## config.mk

```make
export PLATFORM = asap7
export DESIGN_NAME = alu_sequencer
export DESIGN_NICKNAME = d
export VERILOG_FILES = /design/src/rtl/alu_sequencer.sv
export SDC_FILE = /design/constraint.sdc
export NUM_CORES = 1
export LEC_CHECK = 0
export ABC_AREA = 1
export BUFFER_PORTS_ARGS = -buffer_cell BUFx2_ASAP7_75t_R
export CORE_MARGIN = 1.2
export CORE_UTILIZATION = 56
export CORNER = BC
export DETAILED_ROUTE_END_ITERATION = 10
export PLACE_DENSITY = 0.85
export RECOVER_POWER = 50
export SYNTH_ARGS = -nofsm -noshare
export SYNTH_HDL_FRONTEND = slang
export SYNTH_SLANG_ARGS = --single-unit
```

## constraint.sdc

```tcl
# times in ps, capacitances in fF
create_clock -name clk -period 241 [get_ports clk]
set_clock_uncertainty 20 [all_clocks]
set_input_delay 12.05 -clock clk [delete_from_list [all_inputs] [get_ports clk]]
set_output_delay 12.05 -clock clk [all_outputs]
set_load 2 [all_outputs]
```

## src/rtl/alu_sequencer.sv

```systemverilog
// alu_sequencer: command-side master for the 8-bit accumulator ALU.
// Accepts commands over cmd_valid/cmd_ready, drives the ALU operand and
// selector inputs, waits out the ALU latency, captures the result into a
// shadow accumulator and returns it over res_valid/res_ready.
// Ports:
//   clk, rst            clock, synchronous active-high reset
//   cmd_valid/ready     command handshake; cmd_op, cmd_src, cmd_a, cmd_b
//   res_valid/ready     result handshake; res_data, res_err
//   alu_on              ALU power-on request
//   alu_in_sel          one-hot 001 persist, 010 load, 100 reset
//   alu_num1/2          ALU operands
//   alu_out_sel         one-hot AND,OR,NOT,XOR,ADD,SUB,MUL (bit0..bit6)
//   alu_result          ALU output value
//   alu_state           00 off, 01 ready, 10 run, 11 run_error
module alu_sequencer #(
    parameter int WIDTH  = 8,
    parameter int SETTLE = 1
) (
    input  logic             clk,
    input  logic             rst,
    input  logic             cmd_valid,
    output logic             cmd_ready,
    input  logic [2:0]       cmd_op,
    input  logic             cmd_src,
    input  logic [WIDTH-1:0] cmd_a,
    input  logic [WIDTH-1:0] cmd_b,
    output logic             res_valid,
    input  logic             res_ready,
    output logic [WIDTH-1:0] res_data,
    output logic             res_err,
    output logic             alu_on,
    output logic [2:0]       alu_in_sel,
    output logic [WIDTH-1:0] alu_num1,
    output logic [WIDTH-1:0] alu_num2,
    output logic [6:0]       alu_out_sel,
    input  logic [WIDTH-1:0] alu_result,
    input  logic [1:0]       alu_state
);

    typedef enum logic [2:0] {
        S_OFF,
        S_WAKE,
        S_IDLE,
        S_ISSUE,
        S_SETTLE,
        S_CAPTURE,
        S_RESP
    } state_t;

    localparam logic [2:0] SEL_LOAD  = 3'b010;
    localparam logic [2:0] SEL_RESET = 3'b100;
    localparam logic [6:0] OUT_AND   = 7'b0000001;
    localparam int         CW        = 16;

    state_t          state;
    logic [WIDTH-1:0] acc;
    logic            clr_q;
    logic [CW-1:0]   cnt;
    logic            alu_off;

    assign alu_off = (alu_state == 2'b00);

    // Command opcode to ALU output selector (note XOR/NOT bit swap).
    function automatic logic [6:0] op_onehot(input logic [2:0] op);
        logic [6:0] sel;
        case (op)
            3'd0:    sel = 7'b0000001;
            3'd1:    sel = 7'b0000010;
            3'd2:    sel = 7'b0001000;
            3'd3:    sel = 7'b0000100;
            3'd4:    sel = 7'b0010000;
            3'd5:    sel = 7'b0100000;
            3'd6:    sel = 7'b1000000;
            default: sel = OUT_AND;
        endcase
        return sel;
    endfunction

    always_ff @(posedge clk) begin
        if (rst) begin
            state       <= S_OFF;
            acc         <= '0;
            clr_q       <= 1'b0;
            cnt         <= '0;
            cmd_ready   <= 1'b0;
            res_valid   <= 1'b0;
            res_data    <= '0;
            res_err     <= 1'b0;
            alu_on      <= 1'b0;
            alu_in_sel  <= SEL_RESET;
            alu_num1    <= '0;
            alu_num2    <= '0;
            alu_out_sel <= OUT_AND;
        end else begin
            unique case (state)
                S_OFF: begin
                    alu_on <= 1'b1;
                    state  <= S_WAKE;
                end
                S_WAKE: begin
                    if (alu_state == 2'b01) begin
                        state      <= S_IDLE;
                        cmd_ready  <= 1'b1;
                        alu_in_sel <= SEL_LOAD;
                        alu_num1   <= acc;
                        alu_num2   <= '0;
                    end
                end
                S_IDLE: begin
                    if (alu_off) begin
                        cmd_ready <= 1'b0;
                        state     <= S_WAKE;
                    end else if (cmd_valid && cmd_ready) begin
                        cmd_ready <= 1'b0;
                        clr_q     <= (cmd_op == 3'd7);
                        state     <= S_ISSUE;
                        if (cmd_op == 3'd7) begin
                            alu_in_sel  <= SEL_RESET;
                            alu_out_sel <= OUT_AND;
                            alu_num1    <= '0;
                            alu_num2    <= '0;
                        end else begin
                            alu_in_sel  <= SEL_LOAD;
                            alu_num1    <= cmd_src ? cmd_a : acc;
                            alu_num2    <= cmd_b;
                            alu_out_sel <= op_onehot(cmd_op);
                        end
                    end
                end
                S_ISSUE: begin
                    if (alu_off) begin
                        state <= S_WAKE;
                    end else if (SETTLE <= 1) begin
                        state <= S_CAPTURE;
                    end else begin
                        // SETTLE state lasts cnt+1 = SETTLE-1 cycles
                        cnt   <= CW'(SETTLE - 2);
                        state <= S_SETTLE;
                    end
                end
                S_SETTLE: begin
                    if (alu_off) begin
                        state <= S_WAKE;
                    end else if (cnt == '0) begin
                        state <= S_CAPTURE;
                    end else begin
                        cnt <= cnt - 1'b1;
                    end
                end
                S_CAPTURE: begin
                    if (alu_off) begin
                        state <= S_WAKE;
                    end else begin
                        res_data  <= clr_q ? '0 : alu_result;
                        acc       <= clr_q ? '0 : alu_result;
                        res_err   <= (alu_state == 2'b11);
                        res_valid <= 1'b1;
                        state     <= S_RESP;
                    end
                end
                S_RESP: begin
                    if (res_ready) begin
                        res_valid  <= 1'b0;
                        cmd_ready  <= 1'b1;
                        state      <= S_IDLE;
                        alu_in_sel <= SEL_LOAD;
                        alu_num1   <= acc;
                        alu_num2   <= '0;
                    end
                end
                default: state <= S_OFF;
            endcase
        end
    end

endmodule
```

==> impl_metrics.env, run 1 <==
export IMPL_clk_pin_slew_ps=26
export IMPL_pin_count=72
export IMPL_floorplan_initialDensity=0.584
export IMPL_path_cells="BUFx2 -> NAND2x1 -> OAI21x1 -> NAND2x1 -> NOR2x2 -> NAND2x1 -> AOI21x1 -> BUFx2"
export IMPL_path_delay_family="simple AND/OR/NAND/NOR gates"
export IMPL_synth_ff_type="DFFHQNx1"
export IMPL_fmaxAchievable_mhz=4240
export IMPL_status="completed"
export IMPL_post_place_ws_ps=14.2
export IMPL_vias=4040
export IMPL_fillCellCount=307
export IMPL_drc=0
export IMPL_powerDensity_nw_per_um2=18100
export IMPL_power_leakage_nw=43.5
export IMPL_yosys_top_cells_count="NAND2x1, INVx1, DFFHQNx1, AOI21x1, OAI21x1"
export IMPL_fin_crit_sh=0.978
export IMPL_setup_viol=0
export IMPL_path_buf_inv=2
export IMPL_report_final_slew_viol_count=0
export IMPL_cp_slowest_cell="DFFHQNx1"
export IMPL_diodes=0
export IMPL_finalNetCount=614
export IMPL_synth_avg_cell_area_um2=0.118
export IMPL_seqCellArea_um2=16.6
export IMPL_grt_pass1_wl_um=1820
export IMPL_area_delta_synth_final_pct=34.2
export IMPL_first_pass_iters=4
export IMPL_clock_latency_ps=46
export IMPL_synth_cells=402
export IMPL_syn_area_um2=47.5
export IMPL_grt_pass1_vias=4007
export IMPL_netlist_area_leader_share=0.350
export IMPL_wl_um=1150
export IMPL_synth_nets=436
export IMPL_yosys_register_bits=57
export IMPL_die_w_um=11.6
export IMPL_grt_overflow=0
export IMPL_drtAntennaViolNets=0
export IMPL_startpoint_type="register"
export IMPL_cts_sinks=57
export IMPL_worst_slack_ps=5.27
export IMPL_synth_warnings=1
export IMPL_htreeDepth=3
export IMPL_hold_ws_ps=1.96
export IMPL_reg2reg_slack_ps=5
export IMPL_end_kind="register"
export IMPL_yosys_top_cells_area="DFFHQNx1, NAND2x1, AOI21x1, INVx1, OAI21x1"
export IMPL_crit_path_frequent_cell="NAND2x1"
export IMPL_wl_per_cell_um=1.77
export IMPL_worst_pin_slew_ps=114
export IMPL_cpPeakStageDelay_ps=55
export IMPL_arrival_ps=264
export IMPL_grt_usage=0.103
export IMPL_port_buffers=70
export IMPL_vdd_ir_drop_max_v=0.00546
export IMPL_maxCapViolations=0
export IMPL_yosysMostFrequentCell="NAND2x1"
export IMPL_crit_path_max_fanout=10
export IMPL_p_total_w=0.00115
export IMPL_async_flop_share=0
export IMPL_core_area_um2=81.3
export IMPL_cts_buffers_inserted=9
export IMPL_clock_root_buffer="BUFx2"
export IMPL_cp_required_ps=269
export IMPL_cts_tree="done"
export IMPL_path_class="register to register"
export IMPL_seq_area_frac_synth=0.350
export IMPL_rows=33
export IMPL_relSlewSlack=0.644
export IMPL_dp_hpwl_um=691
export IMPL_multiInputGateArea_um2=26.3
export IMPL_period_minus_slack_ps=236
export IMPL_drtIter0Drc=52
export IMPL_gp_congestion=0.551
export IMPL_yosys_area_top_type="DFFHQNx1"
export IMPL_hold_violations=0
export IMPL_die_area_um2=135
export IMPL_grt_max_degree=28
export IMPL_viasPerCell=6.21
export IMPL_cts_buffer_depth=2
export IMPL_drive_above_1_share=0.424
export IMPL_yosysUniqueCellTypes=26
export IMPL_hold_class="primary input to register"
export IMPL_die_h_um=11.6
[stage by stage]
step | util | instances | area, µm² | TNS [ps]
after detailed placement | 0.668 | 535 | 54.3 | 0
final | 0.784 | 651 | 63.8 | 0
after global placement | 0.668 | 535 | 54.3 | 0
after global routing | 0.784 | 651 | 63.8 | -1.03
after floorplan | - | 402 | 47.5 | 0
after CTS | 0.774 | 645 | 63.0 | 0
[area by class of cell]
type / count / share of cell area
clock buffer: 12 / 0.0219
multi-input combinational: 254 / 0.412
tap: 66 / 0.0302
inverter: 76 / 0.0530
sequential: 57 / 0.261
clock inverter: 4 / 0.00594
timing repair buffer: 181 / 0.215
tie: 1 / 0.000686
[worst paths after layout]
kind | to | startpoint | cells after the start
worst max-delay path | alu_num1[5] | state[2] | 8
worst min-delay path | acc[1] | alu_result[1] | 5
worst max register to register | alu_num1[5] | state[2] | 8
worst min register to register | cnt[3] | cnt[3] | 3
[power by group]
part / total, W / switching (W) / leakage, nW / internal (W)
Clock: 0.000308 / 0.000158 / 1.41 / 0.000150
Combinational: 0.000426 / 0.000253 / 32.7 / 0.000172
Sequential: 0.000421 / 0.0000218 / 9.34 / 0.000399
[cell usage in the layout, fill, tap and decap left out, drive strengths merged, types with 2 or more instances in the layout]
master,n
DFFHQN,57
AND2,6
NAND2,87
NAND3,6
BUF,193
OA211,15
OAI21,24
NOR2,28
NOR3,2
INV,80
OA21,5
AOI21,44
AO21,17
AND3,10
OR2,7
[state kept, by name, summed over array words and instances (netlist names), 2 cells and up]
register     count
alu_out_sel      7
alu_in_sel       2
cnt             16
alu_num2         8
acc              8
state            3
alu_num1         8
[tightest hold or removal path, cell delays in order]
cell and delay [ps]:
BUFx2 10, BUFx2 12, BUFx2 12, AO21x1 13, OA211x2 23
[cell families after synthesis]
logic type,after synthesis,share of synthesized area
AO/OA/AOI/OAI,106,0.249
XOR/XNOR,1,0.00338
buffers and inverters,90,0.0982
flip-flops,57,0.350
other,1,0.000921
AND/OR/NAND/NOR,147,0.298
[routing by layer]
| layer | wire length [µm] | track usage | up-vias |
|---|---|---|---|
| M3 | 609 | 0.230 | 254 |
| M4 | 120 | 0.0406 | 46 |
| M6 | 0 | 0 | 0 |
| M2 | 378 | 0.196 | 2126 |
| M1 | - | - | 1614 |
| M5 | 43 | 0.0322 | 0 |
| M7 | 0 | 0 | - |
[timing repair]
item,CTS,global route
hold endpoints to repair,51,2
setup endpoints to repair,0,11
hold buffers,94,1
resized for setup,0,3
setup buffers,0,5
Power figures use the tool's default switching activity.
==> run 2, diff against run 1 <==
--- a/config.mk
+++ b/config.mk
@@ -10,6 +10,7 @@
 export CORE_MARGIN = 1.2
-export CORE_UTILIZATION = 56
+export CORE_UTILIZATION = 25
 export CORNER = BC
 export DETAILED_ROUTE_END_ITERATION = 10
-export PLACE_DENSITY = 0.85
+export GPL_ROUTABILITY_DRIVEN = 1
+export PLACE_DENSITY = 0.47
 export RECOVER_POWER = 50
--- a/constraint.sdc
+++ b/constraint.sdc
@@ -5,2 +5,2 @@
 set_output_delay 12.05 -clock clk [all_outputs]
-set_load 2 [all_outputs]
+set_load 5 [all_outputs]
==> run 2 against run 1 <==
  * Hold slack improved by 0.46 ps
  * Sequential power rose by 1%
  * Flip-flop and latch count did not move
  * Register-to-register slack improved by 4 ps
  * Fmax rose by 1.9%
  * Wire length fell by 5.9%
  * Global-route usage fell by 5.1 points
==> impl_metrics.env, run 2 (synthesized netlist as in run 1, its figures left out) <==
export IMPL_pwr_share_clk=0.264
export IMPL_grt_overflow=0
export IMPL_hold_violations=0
export IMPL_fillCellCount=951
export IMPL_drive_above_1_share=0.417
export IMPL_crit_path_max_fanout=8
export IMPL_switching_share=0.369
export IMPL_cts_tree="done"
export IMPL_r2r_start="state[0]"
export IMPL_rsz0062_at_grt="yes"
export IMPL_relSlewSlack=0.618
export IMPL_path_cells="INVx2 -> NOR2x2 -> NAND2x2 -> INVx2 -> NAND2x2 -> NOR2x2 -> BUFx3 -> OAI21x1 -> BUFx2 -> AO21x1"
export IMPL_drc=0
export IMPL_dr_wl_m4_um=77
export IMPL_grt_pass1_vias=3794
export IMPL_end_kind="register"
export IMPL_power_frac_comb=0.359
export IMPL_path_class="register to register"
export IMPL_first_pass_iters=3
export IMPL_fmaxAchievable_mhz=4320
export IMPL_worst_pin_slew_ps=122
export IMPL_min_to="acc[2]"
export IMPL_pin_count=72
export IMPL_grt_pass1_wl_um=1770
export IMPL_status="completed"
export IMPL_powerDensity_nw_per_um2=17500
export IMPL_fin_crit_sh=0.960
export IMPL_clock_root_buffer="BUFx4"
export IMPL_clock_latency_ps=46
export IMPL_cts_buffer_depth=2
export IMPL_viasPerCell=5.61
export IMPL_top_register="cnt"
export IMPL_intPower_w=0.000711
export IMPL_dr_max_layer_used="M5"
export IMPL_reg2reg_depth=10
export IMPL_rows=50
export IMPL_p_switching_w=0.000415
export IMPL_htreeDepth=3
export IMPL_vdd_ir_drop_max_v=0.00346
export IMPL_floorplan_initialDensity=0.257
export IMPL_arrival_ps=250
export IMPL_cts_sinks=57
export IMPL_maxCapViolations=0
export IMPL_m2_length_um=444
export IMPL_power_leakage_nw=43.0
export IMPL_clk_pin_slew_ps=17
export IMPL_cts_buffers_inserted=9
export IMPL_core_area_um2=185
export IMPL_finalNetCount=611
export IMPL_path_delay_family="simple AND/OR/NAND/NOR gates"
export IMPL_period_minus_slack_ps=231
export IMPL_p_total_w=0.00113
export IMPL_p_seq_frac=0.377
export IMPL_die_w_um=16.2
export IMPL_diodes=0
export IMPL_grt_max_degree=26
export IMPL_startpoint_type="register"
export IMPL_hold_ws_ps=2.42
export IMPL_tns_ps=0
export IMPL_die_area_um2=262
export IMPL_path_buf_inv=4
export IMPL_die_h_um=16.2
export IMPL_area_delta_synth_final_pct=35.2
export IMPL_hp_start="alu_result[2]"
export IMPL_dr_wl_m3_um=519
export IMPL_drtIter0Drc=65
export IMPL_drtAntennaViolNets=0
export IMPL_grt_usage=0.0527
export IMPL_report_final_slew_viol_count=0
export IMPL_final_common_cell="BUFx2"
export IMPL_wl_um=1090
export IMPL_timing_rr_end="alu_out_sel[0]"
export IMPL_dp_hpwl_um=813
export IMPL_wl_per_cell_um=1.59
export IMPL_gp_congestion=0.533
export IMPL_cp_slowest_cell="DFFHQNx2"
export IMPL_cpPeakStageDelay_ps=55
export IMPL_port_buffers=70
export IMPL_hold_class="primary input to register"
export IMPL_cp_required_ps=260
export IMPL_setup_viol=0
export IMPL_reg2reg_slack_ps=10
export IMPL_vias=3819
export IMPL_largest_reg_flops=16
export IMPL_worstHoldPathCells=5
export IMPL_final_cell_mix="BUFx2, NAND2x1, INVx1"
-- run 2: changes by cell type in the layout (fill, tap and decap cells not counted), sizes merged --
cell / change
BUF: -1
INV: -3
-- run 2: worst max-delay path by stage --
stage                  start             end  slack (ps)  cells past startpoint
floorplan           state[0]     alu_num1[0]          29                      8
global placement    state[0]     alu_num1[1]          18                      8
detailed placement  state[0]     alu_num1[0]          15                      8
CTS                 state[0]     alu_num2[2]           2                     10
global route        state[0]  alu_out_sel[0]          -1                     10
finish              state[0]  alu_out_sel[0]          10                     10
-- run 2: repair_timing --
| action | CTS | global route |
|---|---|---|
| hold buffers | 89 | 1 |
| setup buffers | 0 | 3 |
| endpoints found under the setup margin | 0 | 4 |
| endpoints found under the hold margin | 42 | 1 |
| resized for setup | 0 | 1 |
-- run 2: per-layer routing --
layer	vias to the layer above	GRT usage
M1	1607	-
M6	0	0
M2	2001	0.113
M3	160	0.104
M5	0	0.0204
M4	51	0.0197
M7	-	0
-- run 2: power by group through the flow --
stage / Sequential [W] / Combinational [W] / Clock, W
after floorplan: 0.000433 / 0.000320 / 0
after global placement: 0.000436 / 0.000379 / 0
after detailed placement: 0.000437 / 0.000380 / 0
after CTS: 0.000424 / 0.000407 / 0.000302
after global routing: 0.000426 / 0.000425 / 0.000313
final: 0.000425 / 0.000404 / 0.000297
-- run 2: per-stage QoR --
stage	area (µm²)	cells	util	setup WS, ps
floorplan	47.5	402	-	29.4
global placement	55.7	573	0.301	18.1
detailed placement	55.7	573	0.301	15.4
CTS	63.9	677	0.345	2.02
global route	64.3	681	0.347	-1.07
finish	64.3	681	0.347	9.72
-- run 2: worst min-delay path: cells and delay by family --
| kind | cells | cell delay (ps) |
|---|---|---|
| AOI/OAI and AO/OA | 2 | 35 |
| buffers and inverters | 3 | 34 |
-- run 2: layout make-up --
type,count,area (µm²),area share
Multi-Input combinational cell,254,26.2,0.408
Sequential cell,57,16.6,0.259
Timing Repair Buffer,178,13.4,0.209
Inverter,76,3.38,0.0526
Tap cell,100,2.92,0.0454
Clock buffer,14,1.62,0.0252
Clock inverter,1,0.0729,0.00113
Tie cell,1,0.0437,0.000681
==> run 3, diff against run 2 <==
- RECOVER_POWER: 50 -> 25
==> run 3 against run 2 <==
  * Critical path depth unchanged
  * Utilization hardly changed
  * Worst setup slack is essentially flat
  * Count of clock-buffer cells in the layout is the same
  * Fmax is essentially flat
  * Flip-flop and latch count is the same
  * Total power is essentially flat
  * Sequential power about the same
  * First-iteration DRC count did not move
  * Die area unchanged
  * Critical path type unchanged
  * Largest cell class unchanged
  * Largest power group unchanged
==> impl_metrics.env, run 3 (synthesized netlist as in run 1, its figures left out) <==
export IMPL_maxCapViolations=0
export IMPL_cts_tree="done"
export IMPL_startpoint_type="register"
export IMPL_pwr_share_clk=0.264
export IMPL_floorplan_initialDensity=0.257
export IMPL_seqCellArea_um2=16.6
export IMPL_drc=0
export IMPL_hold_class="primary input to register"
export IMPL_grt_overflow=0
export IMPL_cts_sinks=57
export IMPL_cp_required_ps=260
export IMPL_rows=50
export IMPL_grt_pass1_wl_um=1770
export IMPL_vdd_ir_drop_max_v=0.00346
export IMPL_rsz0062_at_grt="yes"
export IMPL_status="completed"
export IMPL_multiInputGateArea_um2=26.2
export IMPL_pin_count=72
export IMPL_wl_per_cell_um=1.59
export IMPL_report_final_slew_viol_count=0
export IMPL_fin_crit_sh=0.960
export IMPL_p_total_w=0.00113
export IMPL_clock_latency_ps=46
export IMPL_largest_reg_flops=16
export IMPL_diodes=0
export IMPL_p_seq_frac=0.377
export IMPL_vias=3819
export IMPL_setup_viol=0
export IMPL_clock_root_buffer="BUFx4"
export IMPL_powerDensity_nw_per_um2=17500
export IMPL_power_leakage_nw=43.1
export IMPL_crit_path_max_fanout=8
export IMPL_clk_pin_slew_ps=17
export IMPL_drtIter0Drc=65
export IMPL_relSlewSlack=0.618
export IMPL_wl_um=1090
export IMPL_postPlaceCellArea_um2=55.7
export IMPL_core_area_um2=185
export IMPL_dp_hpwl_um=813
export IMPL_intPower_w=0.000711
export IMPL_finalNetCount=611
export IMPL_period_minus_slack_ps=231
export IMPL_switching_share=0.369
export IMPL_drtAntennaViolNets=0
export IMPL_top_register="cnt"
export IMPL_power_frac_comb=0.359
export IMPL_final_common_cell="BUFx2"
export IMPL_grt_max_degree=26
export IMPL_dp_cells=573
export IMPL_die_h_um=16.2
export IMPL_tns_ps=0
export IMPL_port_buffers=70
export IMPL_drive_above_1_share=0.417
export IMPL_path_class="register to register"
export IMPL_grt_usage=0.0527
export IMPL_die_area_um2=262
export IMPL_final_cell_mix="BUFx2, NAND2x1, INVx1"
export IMPL_grt_pass1_vias=3794
export IMPL_stdcell_count=681
export IMPL_arrival_ps=250
export IMPL_fmaxAchievable_mhz=4320
export IMPL_viasPerCell=5.61
export IMPL_fillCellCount=952
export IMPL_first_pass_iters=3
export IMPL_end_kind="register"
export IMPL_cts_buffers_inserted=9
export IMPL_die_w_um=16.2
export IMPL_cts_buffer_depth=2
export IMPL_area_delta_synth_final_pct=35.3
export IMPL_p_switching_w=0.000415
export IMPL_fin_area_um2=64.3
export IMPL_worst_pin_slew_ps=122
export IMPL_hold_violations=0
export IMPL_gp_congestion=0.533
export IMPL_htreeDepth=3
[run 3: power groups by stage]
stage / Clock [W] / Sequential (W) / Combinational, W
floorplan: 0 / 0.000433 / 0.000320
global placement: 0 / 0.000436 / 0.000379
detailed placement: 0 / 0.000437 / 0.000380
CTS: 0.000302 / 0.000424 / 0.000407
global route: 0.000313 / 0.000426 / 0.000425
finish: 0.000297 / 0.000425 / 0.000405
[run 3: path summary, 6_finish.rpt]
| check | start | endpoint | slack, ps | cells past startpoint |
|---|---|---|---|---|
| worst max-delay path | state[0] | alu_out_sel[0] | 10 | 10 |
| worst min-delay path | alu_result[2] | acc[2] | 2 | 5 |
| worst max register to register | state[0] | alu_out_sel[0] | 10 | 10 |
| worst min register to register | cnt[9] | cnt[9] | 26 | 3 |
[run 3: final cells by class]
class | instances | area share
sequential | 57 | 0.259
tie | 1 | 0.000681
clock inverter | 1 | 0.00113
inverter | 76 | 0.0526
multi-input combinational | 254 | 0.407
clock buffer | 14 | 0.0252
tap | 100 | 0.0454
timing repair buffer | 178 | 0.209
[run 3: per-stage QoR]
stage / worst slack [ps] / hold WS (ps) / utilization
4_1_cts: 2.02 / 1.22 / 0.345
5_1_grt: -1.07 / 0.375 / 0.347
2_1_floorplan: 29.4 / -2.77 / -
6_report: 9.72 / 2.38 / 0.347
3_5_place_dp: 15.4 / 10.6 / 0.301
3_3_place_gp: 18.1 / 10.2 / 0.301
[run 3: layer usage]
metal  up-vias  part of all wire  wire, µm  global-route usage
M1        1607                 -         -                   -
M2        2001              0.41       444               0.113
M4          51             0.071        77              0.0197
M3         160              0.48       519               0.104
M5           0             0.040        43              0.0204
M7           -                 0         0                   0
M6           0                 0         0                   0
[run 3: what timing repair did]
item / 4_1_cts / 5_1_grt
hold endpoints to repair: 42 / 1
setup endpoints to repair: 0 / 4
setup buffers: 0 / 3
hold buffers: 89 / 1
gates resized for setup: 0 / 1
[run 3: worst max-delay path, cell delays in order, from the launching register on]
cell	delay (ps)
DFFHQNx2	55
INVx2	14
NOR2x2	12
NAND2x2	23
INVx2	10
NAND2x2	18
NOR2x2	21
BUFx3	19
OAI21x1	5
BUFx2	14
AO21x1	12
